`src/rtl/backend_cmd_pkg.sv`:
```
// Shared command codes and frame geometry for the backend serial command lanes.
// Latency: n/a. Backpressure: n/a. BACKEND_CMD_PARITY_EN adds a trailing even-parity bit.
package backend_cmd_pkg;

   localparam logic [3:0] CMD_IDLE = 4'b1010;
   localparam logic [3:0] CMD_RST  = 4'b1100;

   function automatic int frame_len(input int code_bits);
`ifdef BACKEND_CMD_PARITY_EN
      return code_bits + 1;
`else
      return code_bits;
`endif
   endfunction

endpackage

```
`src/rtl/backend_cmd_ser.sv`:
```
// One serial lane: parallel load on the frame boundary, then shift out MSB first.
// Latency: loaded MSB appears on ser the cycle after load. Backpressure: none, free-running.
module backend_cmd_ser #(
   parameter int          W       = 4,
   parameter logic [W-1:0] RST_DAT = '0
) (
   input  logic         clk_100,
   input  logic         rst_n,
   input  logic         load,
   input  logic [W-1:0] load_dat,
   output logic         ser
);

   logic [W-1:0] sr;

   always_ff @(posedge clk_100 or negedge rst_n) begin
      if (!rst_n) begin
         sr <= RST_DAT;
      end else if (load) begin
         sr <= load_dat;
      end else begin
         sr <= {sr[W-2:0], 1'b0};
      end
   end

   assign ser = sr[W-1];

endmodule

```
`src/rtl/backend_cmd_tx.sv`:
```
// Drives NBACKEND serial command lanes with gap-free MSB-first frames; unaddressed lanes carry IDLE_CODE.
// Latency: a command's first bit reaches m_ser within FRAME_LEN+1 cycles of acceptance; m_ser is flop-driven.
// Backpressure: one-deep holding register, cmd_ready low while occupied. Parity option: BACKEND_CMD_PARITY_EN.
module backend_cmd_tx
   import backend_cmd_pkg::*;
#(
   parameter int                   NBACKEND  = 4,
   parameter int                   CODE_BITS = 4,
   parameter logic [CODE_BITS-1:0] IDLE_CODE = CODE_BITS'(CMD_IDLE)
) (
   input  logic                 clk_100,
   input  logic                 rst_n,
   input  logic                 cmd_valid,
   output logic                 cmd_ready,
   input  logic [CODE_BITS-1:0] cmd_code,
   input  logic [NBACKEND-1:0]  cmd_mask,
   output logic                 cmd_done,
   output logic                 frame_start,
   output logic [NBACKEND-1:0]  m_ser
);

   localparam int FRAME_LEN = frame_len(CODE_BITS);
   localparam int CW        = $clog2(FRAME_LEN);

   typedef struct packed {
      logic [CODE_BITS-1:0] code;
      logic [NBACKEND-1:0]  mask;
   } cmd_t;

   function automatic logic [FRAME_LEN-1:0] mk_frame(input logic [CODE_BITS-1:0] c);
`ifdef BACKEND_CMD_PARITY_EN
      return {c, ^c};
`else
      return c;
`endif
   endfunction

   localparam logic [FRAME_LEN-1:0] IDLE_FRAME = mk_frame(IDLE_CODE);

   logic [CW-1:0]        cnt;
   logic                 boundary;
   logic                 pend_vld;
   cmd_t                 pend_dat;
   logic                 frm_is_cmd;
   logic [FRAME_LEN-1:0] cmd_frame;

   assign boundary  = (cnt == CW'(FRAME_LEN - 1));
   assign cmd_frame = mk_frame(pend_dat.code);

   always_ff @(posedge clk_100 or negedge rst_n) begin
      if (!rst_n) begin
         cnt        <= '0;
         pend_vld   <= 1'b0;
         pend_dat   <= '0;
         frm_is_cmd <= 1'b0;
      end else begin
         cnt <= boundary ? '0 : cnt + 1'b1;
         if (boundary) begin
            frm_is_cmd <= pend_vld;
         end
         // Clearing and accepting are exclusive because cmd_ready is ~pend_vld.
         if (boundary && pend_vld) begin
            pend_vld <= 1'b0;
         end else if (cmd_valid && cmd_ready) begin
            pend_vld      <= 1'b1;
            pend_dat.code <= cmd_code;
            pend_dat.mask <= cmd_mask;
         end
      end
   end

   // rst_n gating keeps these low throughout reset while the counter sits at 0.
   assign cmd_ready   = rst_n & ~pend_vld;
   assign frame_start = rst_n & (cnt == '0);
   assign cmd_done    = boundary & frm_is_cmd;

   for (genvar i = 0; i < NBACKEND; i++) begin : g_lane
      logic [FRAME_LEN-1:0] load_dat;

      assign load_dat = (pend_vld && pend_dat.mask[i]) ? cmd_frame : IDLE_FRAME;

      backend_cmd_ser #(
         .W       (FRAME_LEN),
         .RST_DAT (IDLE_FRAME)
      ) u_ser (
         .clk_100  (clk_100),
         .rst_n    (rst_n),
         .load     (boundary),
         .load_dat (load_dat),
         .ser      (m_ser[i])
      );
   end

endmodule

```
`config.mk`:
```
export PLATFORM = asap7
export DESIGN_NAME = backend_cmd_tx
export DESIGN_NICKNAME = d
export VERILOG_FILES = /design/src/rtl/backend_cmd_pkg.sv /design/src/rtl/backend_cmd_ser.sv /design/src/rtl/backend_cmd_tx.sv
export SDC_FILE = /design/constraint.sdc
export NUM_CORES = 1
export LEC_CHECK = 0
export ABC_AREA = 1
export BUFFER_PORTS_ARGS = -buffer_cell BUFx2_ASAP7_75t_R
export CAP_MARGIN = 20
export CORE_MARGIN = 2
export CORE_UTILIZATION = 45
export CORNER = BC
export DETAILED_ROUTE_END_ITERATION = 10
export HOLD_SLACK_MARGIN = 5.0
export PLACE_DENSITY = 0.66
export SYNTH_ARGS = -nofsm -noshare
export SYNTH_HDL_FRONTEND = slang
export SYNTH_SLANG_ARGS = --single-unit
```
`constraint.sdc`:
```
# times in ps, capacitances in fF
create_clock -name clk_100 -period 170 [get_ports clk_100]
set_input_delay 34 -clock clk_100 [delete_from_list [all_inputs] [get_ports clk_100]]
set_output_delay 34 -clock clk_100 [all_outputs]
set_load 5 [all_outputs]
```
==> out/metrics.yaml, run 1 <==
leakage_nw: 10.9
drtIter0Drc: 12
setup_viol: 2
dieArea_um2: 113
holdPathStages: 4
r2r_slack_ps: 15
relSlewSlack_pct: 84.7
crit_buf_inv: 1
crit_chain: "NOR2x2 > AND2x4 > BUFx6f"
worst_slack_ps: -2.44
grt_max_degree: 20
endpoint_kind: "output pin"
synth_seq_area_share_pct: 53.6
synth_cell_type_count: 18
min_to: "pend_dat[2]"
slowest_delay_ps: 58
numPortBuffers: 17
synth.area.top_cells: "DFFASRHQNx1 54%, OAI21x1 12%, INVx1 6.2%"
syn_area_um2: 19.8
ant_nets: 0
hold_start: "cmd_mask[2]"
root_buffer: "BUFx2"
drive_above_1_share_pct: 30.6
violations: "setup timing"
final_area_um2: 24.7
rsz0062_at_grt: "yes"
synth_top_area_share_pct: 53.6
worst_pin_slew_ps: 48.9
cts_buffers: 3
status: "finished with violations"
reg2reg_from: "cnt[0]"
core_um2: 40.6
slew_viol_final: 0
slowest_stage: "DFFASRHQNx1"
routed_via_density: 5.27
reg2reg_to: "g_lane[0].u_ser.sr[2]"
grt_pass1_wl_um: 522
cts_tree: "built"
post-place-ws_ps: 27.1
nets: 198
grt_usage_pct: 3.60
layout_common_cells: "28 x DFFASRHQNx1, 28 x TIEHIx1, 27 x INVx1, 26 x BUFx2, 21 x OAI21x1"
antenna_cells: 0
syn_inst: 127
die_x_um: 10.6
clk_latency_ps: 39
clk_pin_slew_ps: 35
ys_ff_latch: 28
synthToLayoutAreaGrowth_pct: 24.9
arrival_ps: 138
synth_area_leader_cell: "DFFASRHQNx1"
dp_hpwl_um: 249
wl_per_cell_um: 1.34
fin_crit_ps: 172
grt-ovfl-total: 0
clock_skew_ps: 3.99
pin_count: 18
htreeDepth: 1
timing.final.crit_share_pct: 101
hp-class: "primary input to flop"
cp_top_family: "flip-flops"
placed_cell_area_um2: 23.2
start_util_pct: 48.8
cp_max_fo: 4
crit_required_ps: 136
cts.path.max_buffers: 2
yosys_warnings: 1
grt_pass1_vias: 1151
path_class: "flop to output pin"
cellPowerDensity_mw_per_mm2: 19400
clock.fmax_mhz: 5800
dr.pass1.iters: 2
max-vdd-ir-drop_v: 0.00681
start_kind: "flop"
clkSinkCount: 28
gp_congestion: 0.479
routed_wl_um: 311
drc: 0
finalHoldViolCount: 0
rows: 23
vias: 1222
avgSynthCellArea_um2: 0.156
rr_worst_depth: 6
max_cap_viol_count: 0
die_h_um: 10.6
cells in the mapped netlist:
library cell and count:
TIEHIx1 1, NOR2x2 1, AOI21x1 9, BUFx6f 5, AO21x1 4, OA21x2 8, AND3x1 5, DFFASRHQNx1 28
NOR2x1 5, INVx2 1, OAI21x1 21, NAND2x2 2, BUFx2 4, AND2x2 1, NOR3x1 2, INVx1 28
XOR2x2 1, NAND3x2 1
worst max-delay path by stage:
stage | slack, ps | from | cells past startpoint | to
floorplan | 32 | cnt[0] | 3 | frame_start
CTS | -3 | cnt[0] | 3 | cmd_done
detailed placement | 27 | cnt[1] | 3 | cmd_done
global route | -8 | cnt[0] | 3 | cmd_done
finish | -2 | cnt[0] | 3 | cmd_done
global placement | 28 | cnt[1] | 3 | cmd_done
per-stage QoR:
step                      cells  utilization, %  setup TNS (ps)  hold WS (ps)  total power [mW]
after floorplan             154               -               0          8.21             0.333
after global placement      216            57.3               0          42.4             0.354
after detailed placement    216            57.3               0          43.2             0.356
after CTS                   231            60.7           -5.68          13.6             0.482
after global routing        232            60.9           -14.2          12.5             0.495
final                       232            60.9           -3.27          13.7             0.480
repair_timing:
| action | 4_1_cts | 5_1_grt |
|---|---|---|
| setup buffers | 2 | 1 |
| pin swaps | 2 | 2 |
| hold buffers | 9 | 0 |
| gates resized for setup | 5 | 2 |
| hold endpoints to repair | 12 | 0 |
| endpoints found under the setup margin | 2 | 3 |
metal layers:
| metal | GRT usage, % | vias up | wire, µm |
|---|---|---|---|
| M6 | 0 | 0 | 0 |
| M2 | 7.08 | 682 | 114 |
| M1 | - | 480 | - |
| M4 | 1.54 | 9 | 29 |
| M3 | 7.62 | 51 | 159 |
| M7 | 0 | - | 0 |
| M5 | 1.25 | 0 | 8 |
layout make-up:
type	count	area, µm²
Fill cell	205	15.8
Sequential cell	28	10.6
Multi-Input combinational cell	60	6.90
Timing Repair Buffer	37	2.96
Tap cell	46	1.34
Inverter	29	1.30
Tie cell	28	1.22
Clock buffer	4	0.394
where the power goes:
part	switching (mW)	internal, mW
clock network	0.0751	0.0509
logic	0.0782	0.0428
registers	0.0121	0.221
sequential cells by signal (all words and copies together) (netlist names):
signal and cells:
g_lane.u_ser.sr 16, cmd_frame 4, pend_dat 4, cnt 2
frm_is_cmd 1, pend_vld 1
cell families (layout without fill, tap and decap cells):
kind of cell	after synthesis	in the layout	synth area share [%]
xor gates and xnor gates	1	1	0.810
DFF	28	28	53.6
buffers and inverters	38	70	11.6
and+or+nand+nor	17	17	10.2
AOI/OAI and AO/OA	42	42	23.6
other	1	28	0.221
tightest hold or removal path, delay by kind of cell:
kind	cells	cell delay (ps)
buffers and inverters	3	28
AO/OA/AOI/OAI	1	6
Note: power is estimated with default switching activity, not from simulation.
==> inputs of run 2 (changes only) <==
--- a/config.mk
+++ b/config.mk
@@ -8,6 +8,7 @@
 export ABC_AREA = 1
 export BUFFER_PORTS_ARGS = -buffer_cell BUFx2_ASAP7_75t_R
 export CAP_MARGIN = 20
+export CORE_ASPECT_RATIO = 0.7
 export CORE_MARGIN = 2
 export CORE_UTILIZATION = 45
 export CORNER = BC
==> run 2 against run 1 <==
  * The flow still finishes with violations (setup timing)
  * Utilization decreased by 0.22 points
  * Clock skew decreased by 0.38 ps
  * Via count decreased by 4.3%
  * Sequential power about the same
  * Setup slack got worse by 0.59 ps
  * Cell count decreased by 3.9%
  * Largest power group unchanged
==> out/metrics.yaml, run 2 (same netlist as run 1, synthesis figures left out) <==
htreeDepth: 1  # unchanged
max_cap_viol_count: 0  # unchanged
path_class: "flop to output pin"
crit_chain: "NOR2x2 > AND2x4 > BUFx6f"
pin_count: 18  # unchanged
dr.pass1.iters: 2  # unchanged
power.switching_mw: 0.162  # -1.8%
setup_viol: 2  # unchanged
top_register: "g_lane.u_ser.sr"
crit_required_ps: 136  # about the same
antenna_cells: 0  # unchanged
rsz0062_at_grt: "yes"
worst_pin_slew_ps: 54.6  # +5.66 ps
leakage_nw: 10.8  # -1.2%
fin_crit_ps: 173  # +0.593 ps
combPwrFrac_pct: 25.5  # +0.3 points
clkSinkCount: 28  # unchanged
cellPowerDensity_mw_per_mm2: 19600  # +0.95%
hp-class: "primary input to flop"
clk_pin_slew_ps: 33  # -2 ps
start_util_pct: 49.3  # +0.50 points
crit_buf_inv: 1  # unchanged
layout.cells.non_filler: 223  # -3.9%
grt-ovfl-total: 0  # unchanged
power_mw: 0.478  # -0.42%
cp_top_family: "flip-flops"
violations: "setup timing"
clk_latency_ps: 38  # about the same
status: "finished with violations"
cts.path.max_buffers: 2  # unchanged
relSlewSlack_pct: 83.0  # -1.8 points
netSwitchingFraction_pct: 34.0  # -0.48 points
dp_hpwl_um: 249  # +0.20%
slowest_stage: "DFFASRHQNx1"
largest_reg_flops: 16  # unchanged
grt_pass1_vias: 1149  # -0.17%
slew_viol_final: 0  # unchanged
worst_slack_ps: -3.03  # -0.593 ps
die_x_um: 11.9  # +12%
routed_via_density: 5.24  # -0.48%
pwr-share-clk_pct: 25.6  # -0.6 points
start_kind: "flop"
rows: 19  # -17%
grt_max_degree: 22  # +10%
clock.fmax_mhz: 5780  # -0.34%
finalHoldViolCount: 0  # unchanged
die_h_um: 9.55  # -10%
intPower_mw: 0.316  # +0.31%
core_um2: 40.2  # -1.0%
arrival_ps: 139  # about the same
cts_buffers: 3  # unchanged
drc: 0  # unchanged
dieArea_um2: 114  # +0.75%
routed_wl_um: 302  # -2.9%
grt_pass1_wl_um: 526  # +0.77%
fin_util_pct: 60.7  # -0.22 points
layout_common_cells: "28 x INVx1, 28 x DFFASRHQNx1, 28 x TIEHIx1, 26 x BUFx2, 21 x OAI21x1"
numPortBuffers: 17  # unchanged
drive_above_1_share_pct: 29.7  # -0.92 points
endpoint_kind: "output pin"
dp_cells: 207  # -4.2%
gp_congestion: 0.556  # +16%
synthToLayoutAreaGrowth_pct: 23.2
max-vdd-ir-drop_v: 0.00730  # +7.1%
slowest_delay_ps: 58  # about the same
cts_tree: "built"
cp_max_fo: 4  # unchanged
vias: 1169  # -4.3%
grt_usage_pct: 3.60  # about the same
timing.final.crit_share_pct: 102  # +0.35 points
drtIter0Drc: 18  # +6
wl_per_cell_um: 1.35  # +1.0%
p_seq_share_pct: 48.8  # +0.2 points
nets: 197  # -0.51%
ant_nets: 0  # unchanged
clock_skew_ps: 3.61  # -0.375 ps
root_buffer: "BUFx2"
## run 2: metal layers
metal  vias up  track usage, %  routed length, µm
M7           -               0                  0
M6           0               0                  0
M5           0           0.814                  9
M4          10            2.15                 35
M3          50            6.99                143
M2         631            7.66                113
M1         478               -                  -
## run 2: worst paths after layout
path                                       start                    end  slack, ps  depth (start not counted)
min reg2reg                g_lane[2].u_ser.sr[0]  g_lane[2].u_ser.sr[1]         43                          2
min in group asynchronous                  rst_n               pend_vld         17                          3
max reg2reg                             pend_vld  g_lane[0].u_ser.sr[2]         19                          5
min                                  cmd_mask[2]            pend_dat[2]         15                          4
max                                       cnt[1]               cmd_done         -3                          3
max in group asynchronous                  rst_n  g_lane[0].u_ser.sr[3]        108                          3
## run 2: what timing repair did
| item | CTS | global route |
|---|---|---|
| pin swaps | 0 | 3 |
| endpoints found under the setup margin | 3 | 3 |
| hold endpoints to repair | 12 | 0 |
| setup buffers | 3 | 0 |
| gates resized for setup | 1 | 5 |
| hold buffers | 9 | 0 |
## run 2: metrics by stage
step	instance area [µm²]	setup WS [ps]	hold slack, ps	TNS, ps
finish	24.4	-3.03	15.1	-4.14
global route	24.4	-9.73	13.3	-17.4
global placement	22.9	27.0	42.7	0
CTS	24.2	-9.09	15.0	-9.76
floorplan	21.0	31.6	8.21	0
detailed placement	22.9	25.6	43.0	0
## run 2: area by class of cell
type | instances | area (µm²)
tie | 28 | 1.22
inverter | 29 | 1.28
clock buffer | 4 | 0.394
timing repair buffer | 36 | 2.87
fill | 227 | 15.8
sequential | 28 | 10.6
multi-input combinational | 60 | 6.90
tap | 38 | 1.11
## run 2: power groups by stage
| stage | clock network, mW | registers (mW) | logic, mW |
|---|---|---|---|
| 3_3_place_gp | 0 | 0.240 | 0.115 |
| 6_report | 0.123 | 0.234 | 0.122 |
| 5_1_grt | 0.133 | 0.235 | 0.130 |
| 2_1_floorplan | 0 | 0.237 | 0.0959 |
| 3_5_place_dp | 0 | 0.241 | 0.116 |
| 4_1_cts | 0.124 | 0.234 | 0.123 |
## run 2: worst min-delay path, cell delays in order
cell and delay [ps]:
BUFx2 10, BUFx2 12, INVx1 6, OAI21x1 6
==> inputs of run 3 (changes only) <==
--- a/config.mk
+++ b/config.mk
@@ -10,11 +10,11 @@
 export CAP_MARGIN = 20
 export CORE_ASPECT_RATIO = 0.7
 export CORE_MARGIN = 2
-export CORE_UTILIZATION = 45
+export CORE_UTILIZATION = 50
 export CORNER = BC
 export DETAILED_ROUTE_END_ITERATION = 10
 export HOLD_SLACK_MARGIN = 5.0
-export PLACE_DENSITY = 0.66
+export PLACE_DENSITY = 0.72
 export SYNTH_ARGS = -nofsm -noshare
 export SYNTH_HDL_FRONTEND = slang
 export SYNTH_SLANG_ARGS = --single-unit
==> run 3 against run 2 <==
  * The run still ends with setup timing unresolved
  * Non-clock buffer count increased by 2
  * Die area decreased by 6.3%
  * Setup slack got worse by 2.0 ps
  * Largest cell class unchanged
  * Largest power group unchanged
==> out/metrics.yaml, run 3 (same netlist as run 1, synthesis figures left out) <==
slowest_delay_ps: 60  # +2 ps
root_buffer: "BUFx2"
rows: 18  # -1
dp_hpwl_um: 246  # -1.3%
routed_wl_um: 300  # -0.66%
power_mw: 0.480  # +0.38%
top_register: "g_lane.u_ser.sr"
layout_common_cells: "28 x INVx1, 28 x DFFASRHQNx1, 28 x TIEHIx1, 26 x BUFx2, 21 x OAI21x1"
intPower_mw: 0.317  # +0.29%
placed_cell_area_um2: 22.9  # -0.25%
netSwitchingFraction_pct: 34.0  # +0.056 points
timing.final.crit_share_pct: 103  # +1.2 points
start_util_pct: 54.7  # +5.4 points
clkSinkCount: 28  # unchanged
relSlewSlack_pct: 82.4  # -0.58 points
start_kind: "flop"
cts.path.max_buffers: 2  # unchanged
fin_crit_ps: 175  # +2.00 ps
numPortBuffers: 17  # unchanged
drtIter0Drc: 14  # -4
slowest_stage: "DFFASRHQNx1"
finalSetupTns_ps: -9.33  # -5.19 ps
cp_max_fo: 4  # unchanged
pwr-share-clk_pct: 25.6  # about the same
cts_buffers: 3  # unchanged
clock_skew_ps: 4.02  # +0.401 ps
layout.cells.non_filler: 223  # unchanged
arrival_ps: 141  # +2 ps
crit_required_ps: 136  # about the same
endpoint_kind: "output pin"
die_h_um: 9.27  # -3.0%
grt-ovfl-total: 0  # unchanged
rsz0062_at_grt: "yes"
grt_pass1_vias: 1144  # -0.44%
crit_chain: "NOR2x2 > AND2x4 > BUFx6f"
routed_via_density: 5.36  # +2.2%
dieArea_um2: 107  # -6.3%
grt_usage_pct: 3.59  # -0.0099 points
gp_congestion: 0.573  # +3.1%
max-vdd-ir-drop_v: 0.00533  # -27%
power.switching_mw: 0.163  # +0.54%
antenna_cells: 0  # unchanged
htreeDepth: 1  # unchanged
finalHoldViolCount: 0  # unchanged
whs_ps: 15.3  # +0.207 ps
vias: 1195  # +2.2%
cts_tree: "built"
dp_cells: 205  # -0.97%
pin_count: 18  # unchanged
setup_viol: 2  # unchanged
hp-class: "primary input to flop"
wl_per_cell_um: 1.35  # -0.66%
combPwrFrac_pct: 25.7  # +0.2 points
grt_pass1_wl_um: 516  # -1.9%
dr.pass1.iters: 3  # +1
ant_nets: 0  # unchanged
path_class: "flop to output pin"
worst_pin_slew_ps: 56.4  # +1.87 ps
clk_latency_ps: 38  # about the same
violations: "setup timing"
clk_pin_slew_ps: 34  # about the same
largest_reg_flops: 16  # unchanged
synthToLayoutAreaGrowth_pct: 23.8
slew_viol_final: 0  # unchanged
post-place-ws_ps: 33.7  # +8.09 ps
max_cap_viol_count: 0  # unchanged
worst_slack_ps: -5.03  # -2.00 ps
drc: 0  # unchanged
nets: 199  # +1.0%
fin_util_pct: 67.7  # +6.9 points
leakage_nw: 11.0  # +2.2%
final_area_um2: 24.5  # +0.48%
drive_above_1_share_pct: 30.5  # +0.75 points
clock.fmax_mhz: 5710  # -1.1%
die_x_um: 11.5  # -3.4%
p_seq_share_pct: 48.7  # about the same
grt_max_degree: 23  # +4.5%
cellPowerDensity_mw_per_mm2: 19600  # -0.10%
core_um2: 36.2  # -9.8%
status: "finished with violations"
-- run 3: cell types whose count changed in the layout (fill, tap and decap cells not counted) --
cell,delta
BUFx3,+2
-- run 3: cell type report --
class                      count  area [µm²]
sequential                    28        10.6
fill                         193        11.7
multi-input combinational     60        6.90
clock buffer                   4       0.394
tie                           28        1.22
inverter                      29        1.28
tap                           36        1.05
timing repair buffer          38        3.05
-- run 3: worst paths after layout --
check                                 start                     to  slack [ps]  cells after the start
worst max register to register     pend_vld  g_lane[1].u_ser.sr[2]          21                      5
max in group asynchronous             rst_n  g_lane[3].u_ser.sr[3]         108                      3
min in group asynchronous             rst_n               pend_vld          16                      3
worst min-delay path            cmd_code[1]           cmd_frame[1]          15                      4
worst min register to register       cnt[0]                 cnt[0]          40                      0
worst max-delay path                 cnt[0]               cmd_done          -5                      3
-- run 3: power by group through the flow --
stage / Sequential (mW) / Clock [mW] / Combinational (mW)
floorplan: 0.237 / 0 / 0.0959
global placement: 0.239 / 0 / 0.115
detailed placement: 0.240 / 0 / 0.117
CTS: 0.234 / 0.124 / 0.121
global route: 0.235 / 0.129 / 0.131
finish: 0.234 / 0.123 / 0.123
-- run 3: routing by layer --
layer	up-vias	GRT usage, %	wire length, µm	share of wire, %
M7	-	0	0	0
M6	0	0	0	0
M5	0	0.922	10	3.3
M4	11	1.81	23	7.7
M3	47	7.08	146	49
M2	655	7.70	119	40
M1	482	-	-	-
-- run 3: timing repair --
item                                    CTS  global route
hold endpoints to repair                 14             0
endpoints found under the setup margin    2             3
setup buffers                             2             3
resized for setup                         5             1
pin swaps                                 2             1
hold buffers                              9             0
-- run 3: critical path, delay by kind of cell, from the launching register on --
kind          cells  cell delay, ps
buf+inv           1              13
simple gates      2              29
flops             1              60
